--- config.mk ---
export PLATFORM = ihp-sg13g2
export DESIGN_NAME = ysyx_22040237_lsu_mc
export DESIGN_NICKNAME = d
export VERILOG_FILES = /design/src/rtl/ysyx_22040237_lsu_mc.sv
export SDC_FILE = /design/constraint.sdc
export NUM_CORES = 1
export LEC_CHECK = 0
export BUFFER_PORTS_ARGS = -buffer_cell sg13g2_buf_4
export CORE_AREA = 17 17 204 254
export DETAILED_ROUTE_END_ITERATION = 8
export DIE_AREA = 0 0 221 271
export PLACE_DENSITY = 0.89
export SYNTH_ARGS = -nofsm -noshare
export SYNTH_HDL_FRONTEND = slang
export SYNTH_SLANG_ARGS = --single-unit
--- constraint.sdc ---
create_clock -name clk -period 3.96 [get_ports clk]
set_input_delay 0.792 -clock clk [delete_from_list [all_inputs] [get_ports clk]]
set_output_delay 0.792 -clock clk [all_outputs]
set_load 0.005 [all_outputs]
--- src/rtl/ysyx_22040237_lsu_mc.sv ---
// rtl/ysyx_22040237_lsu_mc.sv - multi-cycle load/store unit with request/response memory port
// Optional misaligned-access trap enabled by defining YSYX_22040237_MISALIGN_CHK_EN.
module ysyx_22040237_lsu_mc #(
  parameter int REG_WIDTH = 64,
  parameter int OFS_W     = 3
) (
  input  logic                   clk,
  input  logic                   rst,
  input  logic                   in_valid,
  output logic                   in_ready,
  input  logic                   rd_wr_en_i,
  input  logic [4:0]             rd_idx_i,
  input  logic [REG_WIDTH-1:0]   alu_res_i,
  input  logic                   mem_ren_i,
  input  logic                   mem_wen_i,
  input  logic [1:0]             mem_size_i,
  input  logic                   mem_unsigned_i,
  input  logic [REG_WIDTH-1:0]   store_data_i,
  output logic                   mem_req_valid_o,
  input  logic                   mem_req_ready_i,
  output logic                   mem_req_we_o,
  output logic [REG_WIDTH-1:0]   mem_req_addr_o,
  output logic [REG_WIDTH-1:0]   mem_req_wdata_o,
  output logic [REG_WIDTH/8-1:0] mem_req_wmask_o,
  input  logic                   mem_rsp_valid_i,
  input  logic [REG_WIDTH-1:0]   mem_rsp_rdata_i,
  output logic                   out_valid,
  output logic                   rd_wr_en_o,
  output logic [4:0]             rd_idx_o,
  output logic [REG_WIDTH-1:0]   rd_data_o,
  output logic                   misalign_o
);

  localparam int NB = REG_WIDTH / 8;

  typedef enum logic [1:0] {IDLE, REQ, WAIT, DONE} state_t;

  state_t           state, state_n;
  logic [OFS_W-1:0] off_q;
  logic [1:0]       size_q;
  logic             uns_q;

  logic             accept;
  logic             is_mem_i;
  logic [1:0]       size_i_eff;
  logic [OFS_W-1:0] off_i;
  logic             misal_i;
  logic [2*NB-1:0]  mask_full;
  logic [REG_WIDTH-1:0] rsp_shifted;

  // A 32-bit datapath has no doubleword accesses; fold size 3 onto size 2.
  function automatic logic [1:0] eff_size(input logic [1:0] s);
    return (REG_WIDTH == 32 && s == 2'd3) ? 2'd2 : s;
  endfunction

  function automatic logic [NB-1:0] byte_ones(input logic [1:0] s);
    logic [NB-1:0] r;
    for (int i = 0; i < NB; i++) r[i] = (i < (1 << int'(s)));
    return r;
  endfunction

  function automatic logic [REG_WIDTH-1:0] load_ext(input logic [REG_WIDTH-1:0] sh,
                                                    input logic [1:0] s,
                                                    input logic uns);
    logic [REG_WIDTH-1:0] r;
    logic msb;
    int nbits;
    nbits = 8 << int'(s);
    msb = 1'b0;
    for (int i = 0; i < REG_WIDTH; i++) if (i == nbits - 1) msb = sh[i];
    for (int i = 0; i < REG_WIDTH; i++) r[i] = (i < nbits) ? sh[i] : (msb & ~uns);
    return r;
  endfunction

  assign in_ready        = (state == IDLE);
  assign mem_req_valid_o = (state == REQ);
  assign out_valid       = (state == DONE);

  assign accept      = in_valid & in_ready;
  assign is_mem_i    = mem_ren_i | mem_wen_i;
  assign size_i_eff  = eff_size(mem_size_i);
  assign off_i       = alu_res_i[OFS_W-1:0];
  // Bytes past the end of the word fall off the top and are simply not written.
  assign mask_full   = {{NB{1'b0}}, byte_ones(size_i_eff)} << off_i;
  assign rsp_shifted = mem_rsp_rdata_i >> {off_q, 3'b000};

`ifdef YSYX_22040237_MISALIGN_CHK_EN
  always_comb begin
    misal_i = 1'b0;
    case (size_i_eff)
      2'd0:    misal_i = 1'b0;
      2'd1:    misal_i = alu_res_i[0];
      2'd2:    misal_i = |alu_res_i[1:0];
      default: misal_i = |alu_res_i[2:0];
    endcase
    misal_i = misal_i & is_mem_i;
  end
`else
  assign misal_i = 1'b0;
`endif

  always_comb begin
    state_n = state;
    case (state)
      IDLE: if (in_valid) state_n = (!is_mem_i || misal_i) ? DONE : REQ;
      REQ:  if (mem_req_ready_i) state_n = mem_req_we_o ? DONE : WAIT;
      WAIT: if (mem_rsp_valid_i) state_n = DONE;
      DONE: state_n = IDLE;
      default: state_n = IDLE;
    endcase
  end

  always_ff @(posedge clk) begin
    if (!rst) begin
      state           <= IDLE;
      off_q           <= '0;
      size_q          <= '0;
      uns_q           <= 1'b0;
      mem_req_we_o    <= 1'b0;
      mem_req_addr_o  <= '0;
      mem_req_wdata_o <= '0;
      mem_req_wmask_o <= '0;
      rd_wr_en_o      <= 1'b0;
      rd_idx_o        <= '0;
      rd_data_o       <= '0;
      misalign_o      <= 1'b0;
    end else begin
      state <= state_n;
      if (accept) begin
        off_q           <= off_i;
        size_q          <= size_i_eff;
        uns_q           <= mem_unsigned_i;
        mem_req_we_o    <= mem_wen_i;
        mem_req_addr_o  <= {alu_res_i[REG_WIDTH-1:OFS_W], {OFS_W{1'b0}}};
        mem_req_wdata_o <= store_data_i << {off_i, 3'b000};
        mem_req_wmask_o <= mask_full[NB-1:0];
        rd_wr_en_o      <= rd_wr_en_i & ~mem_wen_i & ~misal_i;
        rd_idx_o        <= rd_idx_i;
        rd_data_o       <= alu_res_i;
        misalign_o      <= misal_i;
      end
      if (state == WAIT && mem_rsp_valid_i) rd_data_o <= load_ext(rsp_shifted, size_q, uns_q);
    end
  end

endmodule

==> summary.md, run 1 <==
| Metric | Value |
|---|---|
| Outcome | completed |
| CTS Hold Buffers Added | 0 |
| Peak VDD IR | 3310 µV |
| Most frequent cells after synthesis | dfrbpq_1, nand2_1, a21oi_1, nor2_1, mux2_1 |
| Overall power | 6.09 mW |
| Final Setup Violations | 0 |
| CP endpoint kind | flip-flop |
| Static leakage | 971 nW |
| Final Worst Setup Slack | 1650 ps |
| Startpoint Class | flip-flop |
| Fin. Hold Viols | 0 |
| CTS tree | done |
| Hold endpoint | mem_req_addr_o[46] |
| # IOs | 419 |
| Maximum clock path buffer count | 3 |
| CP peak stage delay | 410 ps |
| Top cell type's share of synthesized area | 43.7% |
| Share of post-route cells with drive strength above 1 | 21.8% |
| Post-Route WL | 73,500 µm |
| Pre-CTS WS | 1410 ps |
| Initial antenna violation count | 0 |
| Clk sinks | 212 |
| Worst hold slack | 300 ps |
| Core Area | 43,800 µm² |
| WS Path Type | flip-flop to flip-flop |
| Vias per cell | 6.64 |
| Netlist Area Pre-Place | 23,800 µm² |
| Worst-margin pin slew | 548 ps |
| Via count | 14,020 |
| Setup tns final | 0 ps |
| Vias in the first global route | 13,491 |
| Setup repair after global routing missed its margin | no |
| Row cnt | 62 |
| RePlAce Congestion | 0.613 |
| Worst-Skew Late Latency | 300 ps |
| Total Die Area | 59,900 µm² |
| Min-delay src | mem_req_addr_o[46] |
| Reg2reg path depth | 8 |
| FF-to-FF Start | off_q[1] |
| Tapcells | 0 |
| Max Cap Viol | 0 |
| Crit path top cell by count | buf_1 |
| Synth Area per Inst | 16.8 µm² |
| Skew final | 9.17 ps |
| # Post-CTS Setup Buffers | 0 |
| Rel. slew slack | 78.2% |
| FMAX | 0.434 GHz |
| Seq cells post-synth | 212 |
| Total track usage | 15.6% |
| Final Slew Violations | 0 |
| Worst r2r dst | rd_data_o[40] |
| Final worst path period need | 2310 ps |
| Synth-to-Final Area Change | 37.8% |
| Synth top area cells | dfrbpq_1, mux2_1, mux4_1, a21oi_1, a221oi_1 |
| Fillers | 1,816 |
| Initial Util | 54.3% |
| Crit Path Max Fanout | 8 |
| Max-fanout violation count | 0 |
| Worst-path clk slew | 30 ps |
| Hold path depth | 2 |
| Final HPWL from detailed placement | 61,400 µm |
| Cell chain of the critical path | buf_1, mux2_2, mux4_1, a221oi_1, buf_1, buf_1, buf_1, a221oi_1 |
| Overflow after GRT | 0 |
| Die width | 221 µm |
| Final cell count without fillers | 2,113 |
| Post-CTS sizing | 0 |
| Synth area leader | dfrbpq_1 |
| R2R Setup Slk | 1650 ps |
| Num CTS Buffers | 32 |
| Antenna-violating nets left | 0 |
| ANT cells | 0 |
| Hold Crit Class | flip-flop to flip-flop |
| Final Cycle Share | 58.2% |
| First-pass GRT wire length | 106,000 µm |
| Layout Nets | 2,321 |
| Post-synthesis sequential area ratio | 43.7% |
| H-Tree Depth | 2 |
| Slowest cell on crit path | a221oi_1 |
| Most common cell in the netlist | dfrbpq_1 |
| Main synth FF type | dfrbpq_1 |
| Worst Setup SP | off_q[1] |
| Arrival @ worst endpoint | 2470 ps |
| Yosys warnings | 1 |
| Placed Cells | 2,079 |
| IO buf count | 414 |
| Post-synthesis cell type count | 31 |
| Initial drt markers | 1,208 |
| CTS root buf | buf_8 |
| Largest net degree at the start of global routing | 9 |
| Cells after Synth | 1,414 |
| Pwr dens | 186 nW/µm² |
| Die Y | 271 µm |
| First-pass DRT Iterations | 4 |
| Critical Path RT | 4120 ps |
| # DRC | 0 |
| WL per Instance | 34.8 µm |
## layout make-up
class / instances / area [µm²] / share of cell area, %
clock buffer: 33 / 1390 / 4.24
tie: 216 / 1570 / 4.79
clock inverter: 1 / 10.9 / 0.0332
multi-input combinational: 1019 / 11900 / 36.2
timing repair buffer: 596 / 7330 / 22.4
inverter: 36 / 198 / 0.604
sequential: 212 / 10400 / 31.7
## how the worst max path moves through the flow
stage	endpoint	slack, ps	cells after the start
6_report	rd_data_o[40]	1650	8
5_1_grt	rd_data_o[40]	1570	8
4_1_cts	rd_data_o[40]	1730	8
3_5_place_dp	rd_data_o[54]	1410	8
3_3_place_gp	rd_data_o[46]	1550	8
2_1_floorplan	mem_req_wdata_o[34]	2150	6
## critical path, delay by kind of cell (launching register included)
family	cells	cell delay, ps
AOI/OAI and AO/OA	2	530
buffers and inverters	4	860
DFF	1	270
muxes	2	510
## state kept, by name, summed over array words and instances, names as in the netlist
name             flops
mem_req_wdata_o     64
rd_data_o           64
mem_req_addr_o      61
mem_req_wmask_o      8
rd_idx_o             5
off_q                3
size_q               2
state                2
mem_req_we_o         1
rd_wr_en_o           1
uns_q                1
## placed cells by master (no fill, tap or decap), types with 5 or more instances in the layout
cell	n
nand2_1	178
dfrbpq_1	212
a221oi_1	89
and2_1	13
mux2_1	115
buf_16	28
a21oi_1	172
a22oi_1	83
nor2_1	143
tiehi	212
buf_4	414
or2_1	18
nor3_1	36
buf_8	5
inv_1	35
nor2b_1	55
mux4_1	49
o21ai_1	46
buf_1	182
## metal layers
layer	vias up	GRT usage, %	wire length [µm]
Metal1	6532	-	-
Metal3	803	22.0	30300
Metal2	6673	40.4	36900
Metal5	-	0	85
Metal4	12	1.78	6250
## cell families after synthesis
kind of cell	count (synthesis)	synth area share [%]
flip-flops	212	43.7
AND/OR/NAND/NOR	460	15.4
other	2	0.0611
AO/OA/AOI/OAI	394	17.8
buffers and inverters	181	6.31
multiplexers	165	16.7
## through the flow
stage | cell area, µm² | util [%]
final | 32700 | 74.8
after global routing | 32700 | 74.8
after CTS | 32700 | 74.8
after detailed placement | 31300 | 71.6
after global placement | 31300 | 71.6
after floorplan | 25300 | -
## where the power goes
part / switching [mW] / internal (mW) / total, mW
Sequential: 0.0951 / 3.12 / 3.22
Clock: 0.637 / 1.12 / 1.75
Combinational: 0.568 / 0.556 / 1.12
Total: 1.30 / 4.79 / 6.09
Note: power is estimated with default switching activity, not from simulation.
==> inputs of run 2 (changes only) <==
--- a/config.mk
+++ b/config.mk
@@ -5,11 +5,12 @@
 export SDC_FILE = /design/constraint.sdc
 export NUM_CORES = 1
 export LEC_CHECK = 0
+export ABC_AREA = 1
 export BUFFER_PORTS_ARGS = -buffer_cell sg13g2_buf_4
-export CORE_AREA = 17 17 204 254
+export CORE_AREA = 17 17 213 265
 export DETAILED_ROUTE_END_ITERATION = 8
-export DIE_AREA = 0 0 221 271
-export PLACE_DENSITY = 0.89
+export DIE_AREA = 0 0 230 282
+export PLACE_DENSITY = 0.85
 export SYNTH_ARGS = -nofsm -noshare
 export SYNTH_HDL_FRONTEND = slang
 export SYNTH_SLANG_ARGS = --single-unit
==> constraint.sdc (replaced) <==
create_clock -name clk -period 1.9 [get_ports clk]
set_input_delay 0.38 -clock clk [delete_from_list [all_inputs] [get_ports clk]]
set_output_delay 0.38 -clock clk [all_outputs]
set_load 0.005 [all_outputs]
==> summary.md, run 2 <==
| Metric | Value |
|---|---|
| Outcome | completed |
| Most frequent cells after synthesis | nand2_1, a21oi_1, o21ai_1, dfrbpq_1, inv_1 |
| Total track usage | 14.2% (-1.4 points) |
| Peak VDD IR | 14,800 µV (+350%) |
| Top cell type's share of synthesized area | 44.6% (+0.90 points) |
| Crit Path Max Fanout | 7 (-1) |
| Cells after Synth | 1,700 (+20%) |
| RePlAce Congestion | 0.612 (about the same) |
| Synth top area cells | dfrbpq_1, a21oi_1, nand2_1, o21ai_1, buf_1 |
| Design Area, Final | 32,600 µm² (-0.48%) |
| Core Area | 48,000 µm² (+9.7%) |
| Max-fanout violation count | 0 (unchanged) |
| Clk sinks | 212 (unchanged) |
| FMAX | 0.571 GHz (+32%) |
| Maximum clock path buffer count | 3 (unchanged) |
| WL per Instance | 29.8 µm (-14%) |
| Cell chain of the critical path | buf_1, buf_1, buf_1, buf_1, mux2_1, nand2_1, a21oi_1, a21oi_1, nor2_1, o21ai_1, a21oi_1 |
| Pwr dens | 403 nW/µm² (+120%) |
| Worst hold slack | 240 ps (-59.5 ps) |
| Final worst path period need | 1750 ps (-553 ps) |
| GRT busiest layer | Metal2 |
| Synth area leader | dfrbpq_1 |
| Initial antenna violation count | 0 (unchanged) |
| CP bufs+invs | 4 (unchanged) |
| Share of post-route cells with drive strength above 1 | 21.1% (-0.70 points) |
| Largest net degree at the start of global routing | 9 (unchanged) |
| Largest registers | mem_req_wdata_o x64, rd_data_o x64, mem_req_addr_o x61 |
| Crit path top cell by count | buf_1 |
| Vias per cell | 6.03 (-9.2%) |
| ANT cells | 0 (unchanged) |
| CTS root buf | buf_8 |
| Setup repair after global routing missed its margin | no |
| Netlist Area Pre-Place | 23,300 µm² (-2.0%) |
| Most common cell in the netlist | nand2_1 |
| H-Tree Depth | 2 (unchanged) |
| Critical Path RT | 2100 ps (-2020 ps) |
| Worst-path clk slew | 30 ps (about the same) |
| GR Util Metal4 | 2.24% (+0.46 points) |
| Synth Area per Inst | 13.7 µm² (-19%) |
| Initial drt markers | 1,183 (-2.1%) |
| Most common cell after layout, fill and taps aside | buf_4 |
| Pre-CTS WS | 140 ps (-1270 ps) |
| Fin. Hold Viols | 0 (unchanged) |
| IO buf count | 414 (unchanged) |
| Final Slew Violations | 0 (unchanged) |
| Final Worst Setup Slack | 148 ps (-1510 ps) |
| Most frequent cells in the layout | buf_4, nand2_1, a21oi_1 |
| Synth-to-Final Area Change | 40.0% |
| Worst-Skew Late Latency | 320 ps (+20 ps) |
| First-pass GRT wire length | 105,000 µm (-0.58%) |
| CTS tree | done |
| # IOs | 419 (unchanged) |
| Num CTS Buffers | 32 (unchanged) |
| Hold Crit Class | primary input to flip-flop |
| Vias in the first global route | 14,058 (+4.2%) |
| Initial Util | 48.5% (-5.8 points) |
| WS Path Type | flip-flop to flip-flop |
| Startpoint Class | flip-flop |
| Post-Route WL | 72,700 µm (-1.0%) |
| Overflow after GRT | 0 (unchanged) |
| Main synth FF type | dfrbpq_1 |
| Rel. slew slack | 85.8% (+7.6 points) |
| Row cnt | 65 (+4.8%) |
| Tapcells | 0 (unchanged) |
| GR Util Metal3 | 20.9% (-1.1 points) |
| Max Cap Viol | 0 (unchanged) |
| Worst-margin pin slew | 357 ps (-191 ps) |
| Post-synthesis cell type count | 33 (+6.5%) |
| Slowest cell on crit path | dfrbpq_1 |
| Die width | 230 µm (+4.1%) |
| CP endpoint kind | flip-flop |
| Final HPWL from detailed placement | 61,900 µm (+0.66%) |
| Yosys warnings | 1 (unchanged) |
| # DRC | 0 (unchanged) |
| Seq cells post-synth | 212 (unchanged) |
| Metal2 Resource Use GR | 34.9% (-5.5 points) |
| Final Cycle Share | 92.2% (+34 points) |
| Final cell count without fillers | 2,444 (+16%) |
| Crit path max-delay family | buffers and inverters |
| Via count | 14,732 (+5.1%) |
| Die Y | 282 µm (+4.1%) |
| Area post-placement | 31,200 µm² (-0.51%) |
| Final Setup Violations | 0 (unchanged) |
| Post-synthesis sequential area ratio | 44.6% (+0.90 points) |
| Antenna-violating nets left | 0 (unchanged) |
| # Post-CTS Setup Buffers | 0 (unchanged) |
| Placed Cells | 2,410 (+16%) |
| Total Die Area | 64,900 µm² (+8.3%) |
| First-pass DRT Iterations | 6 (+2) |
| Skew final | 24.1 ps (+14.9 ps) |
| Setup tns final | 0 ps (unchanged) |
| CP peak stage delay | 260 ps (-150 ps) |
| Static leakage | 1200 nW (+24%) |
| Arrival @ worst endpoint | 1950 ps (-520 ps) |
| Layout Nets | 2,652 (+14%) |
run 2: per-stage QoR:
step                util, %  power [mW]
floorplan                 -        8.18
global placement       65.0        9.38
detailed placement     65.0        9.45
CTS                    67.9        13.1
global route           67.9        13.6
finish                 67.9        13.1
run 2: area by class of cell:
class | instances | area (µm²)
fill | 2367 | 15400
multi-input combinational | 1213 | 10700
sequential | 212 | 10400
timing repair buffer | 645 | 7810
tie | 216 | 1570
clock buffer | 33 | 1390
inverter | 124 | 697
clock inverter | 1 | 10.9
run 2: final timing paths:
check,startpoint,to,slack (ps),depth (start not counted)
setup / recovery,off_q[0],rd_data_o[25],150,11
hold / removal,rst,mem_req_wmask_o[5],240,3
setup reg to reg,off_q[0],rd_data_o[25],150,11
hold reg to reg,rd_idx_o[1],rd_idx_o[1],290,2
run 2: where the power goes:
| group | total (mW) | internal (mW) | switching, mW |
|---|---|---|---|
| sequential | 6.78 | 6.60 | 0.184 |
| combinational | 2.68 | 1.17 | 1.51 |
| clock | 3.66 | 2.33 | 1.33 |
run 2: worst reg2reg max path: stages (launching register included):
cell      delay [ps]
dfrbpq_1         260
buf_1            190
buf_1            170
buf_1            170
buf_1            180
mux2_1           220
nand2_1           50
a21oi_1           70
a21oi_1          110
nor2_1            60
o21ai_1          100
a21oi_1           80
run 2: cells by family after synthesis:
family,Yosys count,share of synthesized area [%]
compound gates,579,23.5
buf+inv,273,9.24
flops,212,44.6
mux,15,1.17
other cells,2,0.0623
simple gates,619,21.4
run 2: metal layers:
metal,up-vias,wire [µm]
Metal1,7114,-
Metal2,6795,35000
Metal3,805,30900
Metal4,18,6820
Metal5,-,37
run 2: repair_timing:
action	in CTS	in global routing
resized for setup	0	1
setup endpoints to repair	0	2
hold buffers	0	0
==> inputs of run 3 (changes only) <==
==> config.mk (replaced) <==
export PLATFORM = ihp-sg13g2
export DESIGN_NAME = ysyx_22040237_lsu_mc
export DESIGN_NICKNAME = d
export VERILOG_FILES = /design/src/rtl/ysyx_22040237_lsu_mc.sv
export SDC_FILE = /design/constraint.sdc
export NUM_CORES = 1
export LEC_CHECK = 0
export ABC_AREA = 1
export CORE_AREA = 17 17 203 252
export DETAILED_ROUTE_END_ITERATION = 8
export DIE_AREA = 0 0 220 269
export DONT_BUFFER_PORTS = 1
export PLACE_DENSITY = 0.78
export SYNTH_ARGS = -nofsm -noshare
export SYNTH_HDL_FRONTEND = slang
export SYNTH_SLANG_ARGS = --single-unit
==> constraint.sdc (replaced) <==
create_clock -name clk -period 1.78 [get_ports clk]
set_input_delay 0.356 -clock clk [delete_from_list [all_inputs] [get_ports clk]]
set_output_delay 0.356 -clock clk [all_outputs]
set_load 0.005 [all_outputs]
==> summary.md, run 3 (synthesized netlist as in run 2, its figures left out) <==
| Metric | Value |
|---|---|
| Hold Crit Class | primary input to flip-flop |
| CP endpoint kind | flip-flop |
| Num CTS Buffers | 32 (unchanged) |
| Startpoint Class | flip-flop |
| Psw | 2.99 mW (-1.3%) |
| Tapcells | 0 (unchanged) |
| Maximum clock path buffer count | 3 (unchanged) |
| Final Slew Violations | 0 (unchanged) |
| Most common cell after layout, fill and taps aside | nand2_1 |
| Initial antenna violation count | 0 (unchanged) |
| Total track usage | 14.0% (-0.22 points) |
| Final HPWL from detailed placement | 55,300 µm (-11%) |
| # DRC | 0 (unchanged) |
| Pwr dens | 498 nW/µm² (+24%) |
| Clk sinks | 212 (unchanged) |
| Max-fanout violation count | 0 (unchanged) |
| Fin. Hold Viols | 0 (unchanged) |
| CTS tree | done |
| Skew final | 18.7 ps (-5.33 ps) |
| Vias per cell | 6.43 (+6.7%) |
| Synth-to-Final Area Change | 13.8% |
| Final Cycle Share | 93.4% (+1.2 points) |
| Initial Util | 54.5% (+6.0 points) |
| RePlAce Congestion | 0.620 (+1.3%) |
| FMAX | 0.601 GHz (+5.3%) |
| Sw frac | 22.6% (-0.45 points) |
| First-pass DRT Iterations | 4 (-2) |
| Rel. slew slack | 89.9% (+4.1 points) |
| # IOs | 419 (unchanged) |
| Share of post-route cells with drive strength above 1 | 5.61% (-15 points) |
| Final Setup Violations | 0 (unchanged) |
| Hold path depth | 2 (-1) |
| Critical Path RT | 1960 ps (-140 ps) |
| Worst-margin pin slew | 254 ps (-103 ps) |
| Cell-internal power | 10.2 mW (+1.3%) |
| Layout Nets | 2,221 (-16%) |
| Post-Route WL | 65,000 µm (-11%) |
| Design Area, Final | 26,500 µm² (-19%) |
| Overflow after GRT | 0 (unchanged) |
| Arrival @ worst endpoint | 1840 ps (-110 ps) |
| Setup repair after global routing missed its margin | no |
| CTS root buf | buf_8 |
| Most frequent cells in the layout | nand2_1, a21oi_1, o21ai_1 |
| ANT cells | 0 (unchanged) |
| CTS Hold Buffers Added | 0 (unchanged) |
| Worst hold slack | 136 ps (-104 ps) |
| Setup tns final | 0 ps (unchanged) |
| Power share of the combinational group | 15.0% (-5.4 points) |
| Final Util | 62.0% (-5.8 points) |
| Die width | 220 µm (-4.3%) |
| WL per Instance | 32.3 µm (+8.5%) |
| Max Cap Viol | 0 (unchanged) |
| First-pass GRT wire length | 93,400 µm (-11%) |
| Core Area | 42,700 µm² (-11%) |
| Area post-placement | 25,100 µm² (-20%) |
| WS Path Type | flip-flop to flip-flop |
| Vias in the first global route | 12,129 (-14%) |
| Largest net degree at the start of global routing | 64 (+55) |
| Overall power | 13.2 mW (+0.70%) |
| Final worst path period need | 1660 ps (-88.9 ps) |
| Total Die Area | 59,200 µm² (-8.8%) |
| Peak VDD IR | 7650 µV (-48%) |
| Via count | 12,944 (-12%) |
| Reg2reg path depth | 10 (-1) |
| Outcome | completed |
| IO buf count | 0 (-100%) |
| Row cnt | 61 (-6.2%) |
| Largest registers | mem_req_wdata_o x64, rd_data_o x64, mem_req_addr_o x61 |
| Die Y | 269 µm (-4.6%) |
| Clk network pwr share | 29.4% (+1.5 points) |
| Worst-Skew Late Latency | 320 ps (about the same) |
| Static leakage | 1130 nW (-5.7%) |
| Initial drt markers | 1,149 (-2.9%) |
| Flop pwr share | 55.6% (+3.9 points) |
| Crit Path Max Fanout | 8 (+1) |
| Antenna-violating nets left | 0 (unchanged) |
| H-Tree Depth | 2 (unchanged) |
| Worst-path clk slew | 30 ps (about the same) |
run 3: changes by cell type in the layout (fill, tap and decap cells not counted):
cell	previous run	this run
buf_2	19	22
nand2_1	351	350
nand2_2	20	21
dfrbpq_2	0	1
dfrbpq_1	212	211
inv_1	120	119
inv_2	2	3
nor2_1	79	78
buf_1	205	180
buf_4	417	8
nor2_2	1	2
run 3: through the flow:
step	setup slack (ps)	instances
after floorplan	446	1914
after global placement	66.5	1975
after detailed placement	-50.7	1976
after CTS	36.6	2012
after global routing	8.91	2013
final	117	2013
run 3: metal layers:
metal / vias to the layer above / global-route usage, % / wire length, µm
Metal5: - / 0.0885 / 151
Metal3: 671 / 21.3 / 28500
Metal4: 12 / 1.33 / 5090
Metal2: 6008 / 34.6 / 31300
Metal1: 6253 / - / -
run 3: final timing paths:
check,start,end,slack (ps)
worst max-delay path,off_q[0],rd_data_o[37],120
worst min-delay path,rst,uns_q,140
worst max register to register,off_q[0],rd_data_o[37],120
worst min register to register,rd_idx_o[0],rd_idx_o[0],300
run 3: what timing repair did:
action                                  4_1_cts  5_1_grt
endpoints found under the hold margin         0        0
setup buffers                                 2        1
resized for setup                             1        6
endpoints found under the setup margin       13       52
gates cloned                                  0        0
run 3: power by group through the flow:
stage | combinational [mW] | clock (mW) | sequential [mW]
after detailed placement | 1.91 | 0 | 7.41
after CTS | 1.93 | 3.89 | 7.35
after global placement | 1.87 | 0 | 7.40
after global routing | 2.19 | 4.06 | 7.38
final | 1.98 | 3.89 | 7.34
after floorplan | 1.50 | 0 | 7.22
run 3: area by class of cell:
cell class / count / area (µm²)
tie: 216 / 1570
sequential: 212 / 10400
clock buffer: 33 / 1390
inverter: 124 / 699
clock inverter: 1 / 10.9
multi-input combinational: 1213 / 10700
timing repair buffer: 214 / 1720
fill: 2286 / 16200
run 3: critical path, stage by stage (launching register included):
cell,delay (ps)
dfrbpq_2,260
buf_1,170
buf_1,210
buf_1,190
nand2_1,80
o21ai_1,70
o21ai_1,150
o21ai_1,160
nand2b_2,130
o21ai_1,50
a21oi_1,70
